[src/rtl/instruction_loader_pkg.sv]
// Shared definitions for the instruction loader and the instruction memory it fills.
// Holds the state encoding, bus widths, default depth and the WordCount range check.
package instruction_loader_pkg;

   localparam int unsigned DEFAULT_DEPTH       = 32;
   localparam int unsigned DEFAULT_COUNT_WIDTH = 6;
   localparam int unsigned BYTE_W              = 8;
   localparam int unsigned WORD_W              = 32;
   localparam int unsigned BYTES_PER_WORD      = WORD_W / BYTE_W;

   typedef enum logic [1:0] {
      ST_IDLE    = 2'd0,
      ST_COLLECT = 2'd1,
      ST_WRITE   = 2'd2,
      ST_DONE    = 2'd3
   } loader_state_e;

   // A session must load at least one word and must fit in the memory.
   function automatic logic count_ok(input int unsigned count, input int unsigned depth);
      return (count != 0) && (count <= depth);
   endfunction

endpackage

[src/rtl/instruction_loader_if.sv]
// Control, byte-stream and memory-write signals of the instruction loader.
// The master drives the session and the byte stream; the slave is the loader.
interface instruction_loader_if
   import instruction_loader_pkg::*;
#(
   parameter int unsigned COUNT_WIDTH = DEFAULT_COUNT_WIDTH
);

   logic                   start;
   logic [COUNT_WIDTH-1:0] word_count;
   logic [BYTE_W-1:0]      byte_in;
   logic                   byte_valid;
   logic                   byte_ready;
   logic                   write_enable;
   logic [WORD_W-1:0]      write_address;
   logic [WORD_W-1:0]      write_data;
   logic                   busy;
   logic                   done;
   logic                   error;
   logic [BYTE_W-1:0]      checksum;

   modport master (
      output start, word_count, byte_in, byte_valid,
      input  byte_ready, write_enable, write_address, write_data,
             busy, done, error, checksum
   );

   modport slave (
      input  start, word_count, byte_in, byte_valid,
      output byte_ready, write_enable, write_address, write_data,
             busy, done, error, checksum
   );

endinterface

[src/rtl/instruction_loader_byte_assembler.sv]
// Packs accepted bytes little-endian into a 32-bit word.
// word_c is the word including the byte being loaded; full_c marks the 4th byte.
module instruction_loader_byte_assembler
   import instruction_loader_pkg::*;
(
   input  logic              clock,
   input  logic              reset_n,
   input  logic              clear,
   input  logic              load,
   input  logic [BYTE_W-1:0] byte_in,
   output logic [WORD_W-1:0] word_c,
   output logic              full_c
);

   localparam int unsigned IDX_W = $clog2(BYTES_PER_WORD);

   logic [IDX_W-1:0]  idx_q;
   logic [WORD_W-1:0] word_q;

   // Insert the incoming byte at the current lane.
   always_comb begin
      word_c = word_q;
      word_c[{idx_q, 3'b000} +: BYTE_W] = byte_in;
   end

   assign full_c = load && (idx_q == IDX_W'(BYTES_PER_WORD - 1));

   always_ff @(posedge clock or negedge reset_n) begin
      if (!reset_n) begin
         idx_q  <= '0;
         word_q <= '0;
      end else if (clear) begin
         idx_q  <= '0;
         word_q <= '0;
      end else if (load) begin
         idx_q  <= idx_q + IDX_W'(1);
         word_q <= word_c;
      end
   end

endmodule

[src/rtl/instruction_loader.sv]
// Loads a byte stream into instruction memory as little-endian 32-bit words.
// Holds the session FSM, word address counter and running byte checksum.
module instruction_loader
   import instruction_loader_pkg::*;
#(
   parameter int unsigned DEPTH       = DEFAULT_DEPTH,
   parameter int unsigned COUNT_WIDTH = DEFAULT_COUNT_WIDTH
)
(
   input logic                 clock,
   input logic                 reset_n,
   instruction_loader_if.slave bus
);

   loader_state_e          state_q;
   loader_state_e          state_d;

   logic [COUNT_WIDTH-1:0] count_q;
   logic [COUNT_WIDTH-1:0] addr_q;
   logic [BYTE_W-1:0]      checksum_q;
   logic [WORD_W-1:0]      wr_data_q;
   logic                   ready_q;
   logic                   we_q;
   logic                   busy_q;
   logic                   done_q;
   logic                   error_q;

   logic                   take_c;
   logic                   start_ok_c;
   logic                   start_bad_c;
   logic                   last_word_c;
   logic [WORD_W-1:0]      word_c;
   logic                   full_c;

   // A byte moves only while collecting; byte_ready tracks ST_COLLECT exactly.
   assign take_c = (state_q == ST_COLLECT) && bus.byte_valid;

   instruction_loader_byte_assembler u_byte_assembler (
      .clock   (clock),
      .reset_n (reset_n),
      .clear   (start_ok_c),
      .load    (take_c),
      .byte_in (bus.byte_in),
      .word_c  (word_c),
      .full_c  (full_c)
   );

   // Next-state and session control decode.
   always_comb begin
      state_d     = state_q;
      start_ok_c  = 1'b0;
      start_bad_c = 1'b0;
      last_word_c = 1'b0;
      case (state_q)
         ST_IDLE, ST_DONE: begin
            if (bus.start) begin
               if (count_ok(32'(bus.word_count), DEPTH)) begin
                  start_ok_c = 1'b1;
                  state_d    = ST_COLLECT;
               end else begin
                  start_bad_c = 1'b1;
                  state_d     = ST_IDLE;
               end
            end
         end
         ST_COLLECT: begin
            if (full_c) begin
               state_d = ST_WRITE;
            end
         end
         ST_WRITE: begin
            last_word_c = ((addr_q + COUNT_WIDTH'(1)) == count_q);
            state_d     = last_word_c ? ST_DONE : ST_COLLECT;
         end
         default: begin
            state_d = ST_IDLE;
         end
      endcase
   end

   always_ff @(posedge clock or negedge reset_n) begin
      if (!reset_n) begin
         state_q    <= ST_IDLE;
         count_q    <= '0;
         addr_q     <= '0;
         checksum_q <= '0;
         wr_data_q  <= '0;
         ready_q    <= 1'b0;
         we_q       <= 1'b0;
         busy_q     <= 1'b0;
         done_q     <= 1'b0;
         error_q    <= 1'b0;
      end else begin
         state_q <= state_d;
         // Status strobes are registered from the next state so they align with it.
         ready_q <= (state_d == ST_COLLECT);
         we_q    <= (state_d == ST_WRITE);
         busy_q  <= (state_d == ST_COLLECT) || (state_d == ST_WRITE);

         if (start_ok_c) begin
            count_q    <= bus.word_count;
            addr_q     <= '0;
            checksum_q <= '0;
            done_q     <= 1'b0;
            error_q    <= 1'b0;
         end

         if (start_bad_c) begin
            done_q  <= 1'b0;
            error_q <= 1'b1;
         end

         if (take_c) begin
            checksum_q <= checksum_q + bus.byte_in;
            if (full_c) begin
               wr_data_q <= word_c;
            end
         end

         if (state_q == ST_WRITE) begin
            addr_q <= addr_q + COUNT_WIDTH'(1);
            if (last_word_c) begin
               done_q <= 1'b1;
            end
         end
      end
   end

   assign bus.byte_ready    = ready_q;
   assign bus.write_enable  = we_q;
   assign bus.write_address = WORD_W'(addr_q);
   assign bus.write_data    = wr_data_q;
   assign bus.busy          = busy_q;
   assign bus.done          = done_q;
   assign bus.error         = error_q;
   assign bus.checksum      = checksum_q;

endmodule

[src/flat_wrapper.sv]
// flat-port wrapper written by rule: the top's interface ports become plain ports
module instruction_loader_flat import instruction_loader_pkg::*;
#(
   parameter int unsigned DEPTH       = DEFAULT_DEPTH,
   parameter int unsigned COUNT_WIDTH = DEFAULT_COUNT_WIDTH
)
  (clock, reset_n, bus_start, bus_word_count, bus_byte_in, bus_byte_valid, bus_byte_ready, bus_write_enable, bus_write_address, bus_write_data, bus_busy, bus_done, bus_error, bus_checksum);
  instruction_loader_if #(.COUNT_WIDTH(COUNT_WIDTH)) bus_i ();
  input logic clock;
  input logic reset_n;
  input wire logic [$bits(bus_i.start)-1:0] bus_start;
  input wire logic [$bits(bus_i.word_count)-1:0] bus_word_count;
  input wire logic [$bits(bus_i.byte_in)-1:0] bus_byte_in;
  input wire logic [$bits(bus_i.byte_valid)-1:0] bus_byte_valid;
  output wire logic [$bits(bus_i.byte_ready)-1:0] bus_byte_ready;
  output wire logic [$bits(bus_i.write_enable)-1:0] bus_write_enable;
  output wire logic [$bits(bus_i.write_address)-1:0] bus_write_address;
  output wire logic [$bits(bus_i.write_data)-1:0] bus_write_data;
  output wire logic [$bits(bus_i.busy)-1:0] bus_busy;
  output wire logic [$bits(bus_i.done)-1:0] bus_done;
  output wire logic [$bits(bus_i.error)-1:0] bus_error;
  output wire logic [$bits(bus_i.checksum)-1:0] bus_checksum;
  assign bus_i.start = bus_start;
  assign bus_i.word_count = bus_word_count;
  assign bus_i.byte_in = bus_byte_in;
  assign bus_i.byte_valid = bus_byte_valid;
  assign bus_byte_ready = bus_i.byte_ready;
  assign bus_write_enable = bus_i.write_enable;
  assign bus_write_address = bus_i.write_address;
  assign bus_write_data = bus_i.write_data;
  assign bus_busy = bus_i.busy;
  assign bus_done = bus_i.done;
  assign bus_error = bus_i.error;
  assign bus_checksum = bus_i.checksum;
  instruction_loader #(.DEPTH(DEPTH), .COUNT_WIDTH(COUNT_WIDTH)) u_core (.clock(clock), .reset_n(reset_n), .bus(bus_i));
endmodule
[config.mk]
export PLATFORM = asap7
export DESIGN_NAME = instruction_loader_flat
export DESIGN_NICKNAME = d
export VERILOG_FILES = /design/src/rtl/instruction_loader_pkg.sv /design/src/rtl/instruction_loader_if.sv /design/src/rtl/instruction_loader_byte_assembler.sv /design/src/rtl/instruction_loader.sv /design/src/flat_wrapper.sv
export SDC_FILE = /design/constraint.sdc
export NUM_CORES = 1
export LEC_CHECK = 0
export ABC_AREA = 1
export BUFFER_PORTS_ARGS = -buffer_cell BUFx2_ASAP7_75t_R
export CAP_MARGIN = 20
export CORE_MARGIN = 1.2
export CORE_UTILIZATION = 61
export CORNER = BC
export CTS_BUF_LIST = BUFx16f_ASAP7_75t_R
export CTS_CLUSTER_SIZE = 12
export DETAILED_ROUTE_END_ITERATION = 10
export GPL_TIMING_DRIVEN = 0
export PLACE_DENSITY_LB_ADDON = 0.05
export SLEW_MARGIN = 25
export SYNTH_ARGS = -nofsm -noshare
export SYNTH_HDL_FRONTEND = slang
export SYNTH_SLANG_ARGS = --single-unit
[constraint.sdc]
# times in ps, capacitances in fF
create_clock -name clock -period 429 [get_ports clock]
set_input_delay 85.8 -clock clock [delete_from_list [all_inputs] [get_ports clock]]
set_output_delay 85.8 -clock clock [all_outputs]
set_load 5 [all_outputs]
==> results_dict.tcl, run 1 <==
set metrics [dict create \
    start_kind "primary input" \
    total_power_mw 1.87 \
    cp_slowest_stage_delay_ps 32 \
    finClkSkew_ps 6.08 \
    synth_largest_area_cell "DFFASRHQNx1" \
    clk_pin_slew_ps 9 \
    powerDensity_nw_per_um2 22200 \
    leakagePower_nw 39.7 \
    vias_per_cell 6.30 \
    initial_core_util 0.633 \
    grt_start_max_net_pins 32 \
    drtPass1Iterations 4 \
    crit_type "in2reg" \
    cts-root-buf "BUFx16f" \
    min_path_type "reg2reg" \
    hold_path_depth 1 \
    die_y_um 13.0 \
    outcome "completed" \
    htreeDepth 3 \
    synth_area_sq_um 68.4 \
    finalCritPeriodShare 0.659 \
    grt_pass1_vias 4529 \
    ys_seq_area_frac 0.471 \
    final_cell_mix "106 x BUFx2, 85 x DFFASRHQNx1, 85 x TIEHIx1" \
    cp_max_fo 5 \
    regToRegSetupSlack_ps 154 \
    cts_tree "built" \
    avgRoutedWirePerCell_um 1.74 \
    grt_pass1_wl_um 2160 \
    rows 38 \
    postCtsSetupRepairBufs 0 \
    finalNetCount 696 \
    arrival_ps 305 \
    max-vdd-ir-drop_uv 8240 \
    syn_to_final_growth_pct 23.1 \
    fmax_ghz 3.54 \
    worst_pin_slew_ps 83.9 \
    rr_endpoint "u_core.bus.checksum[7]$_DFFE_PN0P_" \
    worstHoldStart "u_core.u_byte_assembler.word_q[11]$_DFFE_PN0P_" \
    ant_nets 0 \
    hold_slack_ps 37.9 \
    cts_resized 0 \
    clockBufferDepth 2 \
    final_hold_viol_count 0 \
    detail_route.iter0.violations 135 \
    rsz0062_at_grt "no" \
    gp_congestion 0.564 \
    hold_path_end "u_core.u_byte_assembler.word_q[11]$_DFFE_PN0P_" \
    overflow 0 \
    required_ps 451 \
    period_minus_slack_ps 283 \
    avgSynthCellArea_sq_um 0.141 \
    cpLargestDelayFamily "compound AO/OA/AOI/OAI gates" \
    diodes 0 \
    die_area_sq_um 169 \
    setup_viol 0 \
    synth_warnings 1 \
    slew_headroom 0.738 \
    yosysUniqueCellTypes 32 \
    synth_cells 485 \
    async_flop_share 1.00 \
    final_common_cell "BUFx2" \
    timing.rr.start "u_core.bus.checksum[0]$_DFFE_PN0P_" \
    pin_count 95 \
    yosys-top-cells-area "DFFASRHQNx1 47%, NOR2x1 8.6%, AO21x1 8.2%" \
    layout-drive-gt1-share 0.268 \
    path_buf_inv 2 \
    grt_usage 0.0986 \
    synth_ff_type "DFFASRHQNx1" \
    synth-seq-cells 85 \
    slew_violations 0 \
    via_count 4748 \
    drc 0 \
    core_sq_um 108 \
    die_w_um 13.0 \
    crit_top_cell "FAx1" \
    fill_cells 526 \
    cp_cell_sequence "BUFx2 > NAND2x1 > FAx1 > OA22x2 > AO22x1 > FAx1 > AO21x1 > INVx1 > OA21x2 > XNOR2x2 > OAI22x1" \
    yosysTopAreaCellShare 0.471 \
    clock-sinks 85 \
    reg2regPathDepth 11 \
    tns_ps 0 \
    drv_cap 0 \
    cp_slowest_cell "FAx1" \
    port_buffers 67 \
    dpl.hpwl_um 1030 \
    hold_buffers 0 \
    cts_buffers 9 \
    critPathCaptureType "flop" \
    clock_latency_ps 40 \
    wl_um 1310 \
]
-- registers in the layout (all words and copies together), names as in the netlist --
register,flops
u_core.u_byte_assembler.word_q,24
u_core.addr_q,6
u_core.bus.checksum,8
u_core.bus.byte_ready,1
u_core.bus.error,1
u_core.bus.done,1
u_core.bus.busy,1
u_core.count_q,6
u_core.state_q,2
u_core.bus.write_data,32
u_core.u_byte_assembler.idx_q,2
u_core.bus.write_enable,1
-- metrics by stage --
step	area (sq um)	std cells	util	setup slack, ps
3_5_place_dp	81.0	739	0.749	109
6_report	84.2	754	0.780	146
4_1_cts	84.2	754	0.780	147
5_1_grt	84.2	754	0.780	140
3_3_place_gp	80.3	737	0.743	112
2_1_floorplan	73.2	594	-	144
-- how the worst max path moves through the flow --
stage                                                     to           start  slack, ps  depth (start not counted)
after floorplan           u_core.bus.checksum[7]$_DFFE_PN0P_  bus_byte_in[0]        144                         10
after global placement    u_core.bus.checksum[7]$_DFFE_PN0P_  bus_byte_in[0]        112                         11
after detailed placement  u_core.bus.checksum[7]$_DFFE_PN0P_  bus_byte_in[0]        109                         11
after CTS                 u_core.bus.checksum[7]$_DFFE_PN0P_  bus_byte_in[0]        147                         11
after global routing      u_core.bus.checksum[7]$_DFFE_PN0P_  bus_byte_in[0]        140                         11
final                     u_core.bus.checksum[7]$_DFFE_PN0P_  bus_byte_in[0]        146                         11
-- per-layer routing --
metal	routed length [um]	track usage	share of wire	vias to the layer above
M6	0	0	0	0
M1	-	-	-	1759
M4	163	0.0245	0.12	64
M2	431	0.221	0.33	2562
M7	0	0	0	-
M3	665	0.204	0.51	363
M5	54	0.0346	0.041	0
-- report_power, final --
part           leakage, nW  total [mW]  switching (mW)  internal, mW
sequential            9.50       0.570          0.0977         0.473
combinational         27.0       0.979           0.576         0.403
clock                 3.16       0.318           0.122         0.195
total                 39.7        1.87           0.796          1.07
-- worst reg2reg max path: cells and delay by family, from the launching register on --
family	cells	stage delay (ps)
fa+ha+maj	2	59
simple gates	1	14
compound gates	5	94
buf+inv	2	23
xor+xnor	1	26
flops	1	47
-- cell usage after synthesis (all sizes together), types with 6 or more instances --
| cell type | number |
|---|---|
| OAI22 | 22 |
| AND3 | 16 |
| NOR2 | 74 |
| DFFASRHQN | 85 |
| AND2 | 6 |
| AO21 | 72 |
| OA21 | 10 |
| INV | 84 |
| XOR2 | 6 |
| OAI21 | 14 |
| AOI21 | 6 |
| BUF | 47 |
| NAND2 | 23 |
-- cell families (layout without fill, tap and decap cells) --
kind of cell,count (synthesis),count (layout),synth area share
AO/OA/AOI/OAI,126,126,0.194
XOR/XNOR,9,9,0.0211
adder cells (fa/ha/maj),4,4,0.0119
buffers and inverters,131,215,0.116
flip-flops,85,85,0.471
other,2,111,0.00128
AND/OR/NAND/NOR,128,128,0.186
-- final cells by class --
class                           instances  area, sq um  area share
Sequential cell                        85         32.2       0.383
Multi-Input combinational cell        267         28.2       0.335
Timing Repair Buffer                   69         5.54      0.0658
Tie cell                              111         4.86      0.0576
Buffer                                 47         4.11      0.0488
Inverter                               84         3.81      0.0452
Clock buffer                            9         2.89      0.0343
Tap cell                               76         2.22      0.0263
Clock inverter                          6        0.379     0.00450
(Power assumes the default switching activity.)
==> inputs of run 2 (changes only) <==
- CORE_UTILIZATION: 61 -> 51
- clock period: 429 -> 232 ps (I/O delays scaled with it)
==> run 2 against run 1 <==
Effect of this change: the flow now finishes with violations (negative setup slack); clock power is 84% higher; design area is 0.38% higher; clock-buffer cell count stayed put; power is 85% higher; register-to-register slack worse by 180 ps; critical path depth stayed put; via count is 1.8% lower.
==> results_dict.tcl, run 2 (same netlist as run 1, synthesis figures left out) <==
set metrics [dict create \
    m4_length_um 108 \
    clockBufferDepth 2 \
    ant_nets 0 \
    required_ps 253 \
    critPathCaptureType "flop" \
    hold_buffers 0 \
    overflow 0 \
    finalNetCount 699 \
    htreeDepth 3 \
    drc 0 \
    cts-root-buf "BUFx16f" \
    min_path_type "in2async" \
    cts_buffers 9 \
    dpl.hpwl_um 1020 \
    cp_cell_sequence "INVx2 > NAND2x2 > FAx1 > OA22x2 > AO22x2 > FAx1 > BUFx3 > OAI21x1 > OA21x2 > XNOR2x2 > OAI22x1" \
    place_area_sq_um 81.0 \
    outcome "finished, violations left" \
    violations "negative setup slack" \
    clock_latency_ps 38 \
    swShare 0.425 \
    drv_cap 0 \
    avgRoutedWirePerCell_um 1.77 \
    period_minus_slack_ps 254 \
    crit_top_cell "FAx1" \
    cp_slowest_stage_delay_ps 45 \
    diodes 0 \
    start_kind "flop" \
    initial_core_util 0.525 \
    gp_congestion 0.564 \
    clk_pin_slew_ps 10 \
    detail_route.iter0.violations 136 \
    grt_pass1_vias 4493 \
    fill_cells 758 \
    drt-m2-wl_um 511 \
    clkPwrFrac 0.169 \
    tns_ps -43.6 \
    switching_power_mw 1.47 \
    worst_pin_slew_ps 110 \
    final_hold_viol_count 0 \
    slew_violations 0 \
    final_common_cell "BUFx2" \
    finClkSkew_ps 3.12 \
    max-vdd-ir-drop_uv 10900 \
    vias_per_cell 6.09 \
    grt_pass1_wl_um 2180 \
    power.internal_mw 1.99 \
    powerDensity_nw_per_um2 41000 \
    power_frac_comb 0.527 \
    finalInstanceArea_sq_um 84.5 \
    clock-sinks 85 \
    pin_count 95 \
    final_cell_mix "106 x BUFx2, 85 x DFFASRHQNx1, 85 x TIEHIx1" \
    cts_tree "built" \
    syn_to_final_growth_pct 23.5 \
    die_area_sq_um 196 \
    arrival_ps 275 \
    rows 42 \
    finalCritPeriodShare 1.10 \
    core_sq_um 130 \
    largest_register_ffs 32 \
    dr_wl_m3_um 676 \
    grt_usage 0.0869 \
    cp_slowest_cell "DFFASRHQNx1" \
    rsz0062_at_grt "yes" \
    fmax_ghz 3.93 \
    ff_latch_area_sq_um 32.2 \
    port_buffers 67 \
    cp_max_fo 3 \
    leakagePower_nw 39.8 \
    drtPass1Iterations 4 \
    die_y_um 14.0 \
    grt_start_max_net_pins 48 \
    multi_input_area_sq_um 28.3 \
    slew_headroom 0.655 \
    seqPwrFrac 0.304 \
    crit_type "reg2reg" \
    setup_viol 3 \
    die_w_um 14.0 \
    cts_resized 0 \
    layout-drive-gt1-share 0.271 \
    wl_um 1360 \
    via_count 4662 \
    timing.final.ws_setup_ps -22.4 \
]
run 2: cell count changes in the layout (fill, tap and decap cells not counted), sizes merged:
cell  before  now
BUF      125  128
INV       90   91
run 2: critical path: cells and delay by family (launching register included):
kind	cells	cell delay (ps)
adder cells (fa/ha/maj)	2	46
AO/OA/AOI/OAI	5	80
AND/OR/NAND/NOR	1	9
XOR/XNOR	1	25
flip-flops	1	45
buffers and inverters	2	32
run 2: cell type report:
type                            instances  area share
Clock buffer                            9      0.0341
Multi-Input combinational cell        267       0.335
Tap cell                               84      0.0290
Timing Repair Buffer                   72      0.0659
Buffer                                 47      0.0486
Sequential cell                        85       0.381
Clock inverter                          7     0.00414
Tie cell                              111      0.0574
Inverter                               84      0.0452
run 2: path summary, 6_finish.rpt:
kind | start | end | slack, ps | depth (start not counted)
worst max-delay path | u_core.bus.checksum[0]$_DFFE_PN0P_ | u_core.bus.checksum[7]$_DFFE_PN0P_ | -22 | 11
worst min-delay path | reset_n | u_core.addr_q[3]$_DFFE_PN0P_ | 16 | 1
worst max register to register | u_core.bus.checksum[0]$_DFFE_PN0P_ | u_core.bus.checksum[7]$_DFFE_PN0P_ | -22 | 11
worst min register to register | u_core.u_byte_assembler.word_q[21]$_DFFE_PN0P_ | u_core.u_byte_assembler.word_q[21]$_DFFE_PN0P_ | 38 | 1
max in group asynchronous | reset_n | u_core.u_byte_assembler.word_q[10]$_DFFE_PN0P_ | 147 | 2
min in group clock | bus_word_count[0] | u_core.count_q[0]$_DFFE_PN0P_ | 25 | 2
run 2: power groups by stage:
stage	Combinational, mW	Clock [mW]	Sequential, mW
3_3_place_gp	1.79	0	1.06
4_1_cts	1.83	0.588	1.06
6_report	1.82	0.584	1.05
2_1_floorplan	1.51	0	1.05
3_5_place_dp	1.80	0	1.07
5_1_grt	1.90	0.603	1.07
run 2: repair_timing:
action                     in CTS  in global routing
hold endpoints to repair        0                  0
pin swaps                       5                  1
setup endpoints to repair       3                  3
setup buffers                   3                  1
run 2: per-layer routing:
layer	vias up	global-route usage	part of all wire
M1	1766	-	-
M3	255	0.178	0.50
M4	69	0.0250	0.080
M7	-	0	0
M2	2572	0.190	0.38
M5	0	0.0334	0.044
M6	0	0	0
run 2: stage by stage:
stage / total power [mW] / setup slack, ps / utilization / hold slack [ps] / cells
2_1_floorplan: 2.56 / -36.2 / - / 29.5 / 594
3_3_place_gp: 2.85 / -47.1 / 0.618 / 36.9 / 745
3_5_place_dp: 2.87 / -47.0 / 0.621 / 37.6 / 746
4_1_cts: 3.47 / -21.5 / 0.648 / 20.9 / 765
5_1_grt: 3.57 / -30.7 / 0.648 / 19.2 / 766
6_report: 3.46 / -22.4 / 0.648 / 16.3 / 766
==> inputs of run 3 (changes only) <==
- BUFFER_PORTS_ARGS: -buffer_cell BUFx2_ASAP7_75t_R -> not set
- CORE_UTILIZATION: 51 -> 57
- DONT_BUFFER_PORTS: not set -> 1
- RECOVER_POWER: not set -> 100
==> run 3 against run 2 <==
Effect of this change: the run still ends with negative setup slack unresolved; sequential power about the same; global-route usage increased by 0.17 points; setup slack got worse by 1.2 ps; wire length decreased by 5.5%; non-clock buffer count decreased by 67; clock skew increased by 0.34 ps; highest routed layer unchanged.
==> results_dict.tcl, run 3 (same netlist as run 1, synthesis figures left out) <==
set metrics [dict create \
    outcome "finished, violations left" \
    violations "negative setup slack" \
    grt_pass1_wl_um 2030 \
    worst_pin_slew_ps 288 \
    instances_no_fill 695 \
    avgRoutedWirePerCell_um 1.85 \
    cts-root-buf "BUFx16f" \
    final_hold_viol_count 0 \
    clk_pin_slew_ps 10 \
    die_y_um 13.4 \
    required_ps 255 \
    layout-drive-gt1-share 0.184 \
    fill_cells 622 \
    finalCritPeriodShare 1.10 \
    crit_path_start "u_core.bus.checksum[0]$_DFFE_PN0P_" \
    hold_slack_ps 10.5 \
    timing.rr.start "u_core.bus.checksum[0]$_DFFE_PN0P_" \
    leakagePower_nw 35.8 \
    final_cell_mix "85 x DFFASRHQNx1, 85 x TIEHIx1, 84 x INVx1" \
    grt_pass1_vias 4050 \
    slew_violations 0 \
    largest_register_ffs 32 \
    endpoint "u_core.bus.checksum[7]$_DFFE_PN0P_" \
    drt-m2-wl_um 469 \
    total_power_mw 3.29 \
    vias_per_cell 6.31 \
    min_path_type "in2reg" \
    max-vdd-ir-drop_uv 17000 \
    hold_path_depth 1 \
    reg2regPathDepth 11 \
    dr_wl_m3_um 607 \
    port_buffers 0 \
    cts_tree "built" \
    finClkSkew_ps 3.46 \
    m4_length_um 142 \
    pin_count 95 \
    crit_type "reg2reg" \
    rr_endpoint "u_core.bus.checksum[7]$_DFFE_PN0P_" \
    regToRegSetupSlack_ps -24 \
    m2_usage 0.206 \
    start_kind "flop" \
    rsz0062_at_grt "yes" \
    via_count 4384 \
    clock-sinks 85 \
    die_area_sq_um 178 \
    ant_nets 0 \
    diodes 0 \
    powerDensity_nw_per_um2 41600 \
    dp_cells 674 \
    drv_cap 0 \
    wl_um 1280 \
    overflow 0 \
    core_sq_um 118 \
    rows 40 \
    initial_core_util 0.581 \
    period_minus_slack_ps 256 \
    clockBufferDepth 2 \
    dpl.hpwl_um 959 \
    grt_start_max_net_pins 86 \
    m3_usage 0.170 \
    arrival_ps 279 \
    finalNetCount 632 \
    use_m4 0.0295 \
    top_usage_layer "M2" \
    dp_slack_ps -49.6 \
    clock_latency_ps 39 \
    setup_viol 35 \
    cts_buffers 9 \
    die_w_um 13.4 \
    drtPass1Iterations 3 \
    timing.final.ws_setup_ps -23.6 \
    detail_route.iter0.violations 106 \
    grt_usage 0.0886 \
    htreeDepth 3 \
    slew_headroom 0.101 \
    fmax_ghz 3.91 \
    syn_to_final_growth_pct 15.4 \
    gp_congestion 0.565 \
    drc 0 \
    critPathCaptureType "flop" \
    cp_max_fo 3 \
]
-- run 3: metal layers --
metal | up-vias | share of wire
M7 | - | 0
M6 | 0 | 0
M5 | 0 | 0.049
M4 | 68 | 0.11
M3 | 292 | 0.47
M2 | 2392 | 0.37
M1 | 1632 | -
-- run 3: worst min path at each step --
stage	slack [ps]	from	end
after floorplan	29	reset_n	u_core.addr_q[0]$_DFFE_PN0P_
after global placement	37	reset_n	u_core.addr_q[3]$_DFFE_PN0P_
after detailed placement	37	reset_n	u_core.u_byte_assembler.idx_q[0]$_DFFE_PN0P_
after CTS	11	bus_word_count[0]	u_core.count_q[0]$_DFFE_PN0P_
after global routing	10	bus_word_count[0]	u_core.count_q[0]$_DFFE_PN0P_
final	10	bus_word_count[0]	u_core.count_q[0]$_DFFE_PN0P_
-- run 3: critical path, stage by stage, from the launching register on --
cell and delay (ps):
DFFASRHQNx1 45, INVx2 19, NAND2x2 11, FAx1 26, OA22x2 24, AO22x2 17
FAx1 16, BUFx3 21, OAI21x1 9, OA21x2 18, XNOR2x2 25, OAI22x1 10
-- run 3: timing repair --
| action | 4_1_cts | 5_1_grt |
|---|---|---|
| pin swaps | 3 | 1 |
| hold buffers | 1 | 0 |
| hold endpoints to repair | 85 | 0 |
| setup endpoints to repair | 4 | 3 |
| setup buffers | 3 | 1 |
-- run 3: power breakdown --
group / internal, mW / total, mW / switching [mW]
Combinational: 0.626 / 1.64 / 1.02
Sequential: 0.876 / 1.05 / 0.174
Clock: 0.362 / 0.592 / 0.229
Total: 1.86 / 3.29 / 1.42
-- run 3: through the flow --
step	cell area, sq um	setup TNS (ps)	utilization
after global routing	79.0	-599	0.670
after CTS	79.4	-65.0	0.674
final	79.0	-204	0.670
after floorplan	73.3	-70.5	-
after global placement	75.6	-111	0.642
after detailed placement	75.6	-114	0.642
-- run 3: layout make-up --
type                       instances  area (sq um)  share of cell area
tie                              111          4.86              0.0615
clock inverter                     7         0.437             0.00554
multi-input combinational        267          28.1               0.355
buffer                            47          4.04              0.0511
tap                               80          2.33              0.0295
inverter                          84          3.72              0.0471
timing repair buffer               5         0.423             0.00535
clock buffer                       9          2.89              0.0366
sequential                        85          32.2               0.408
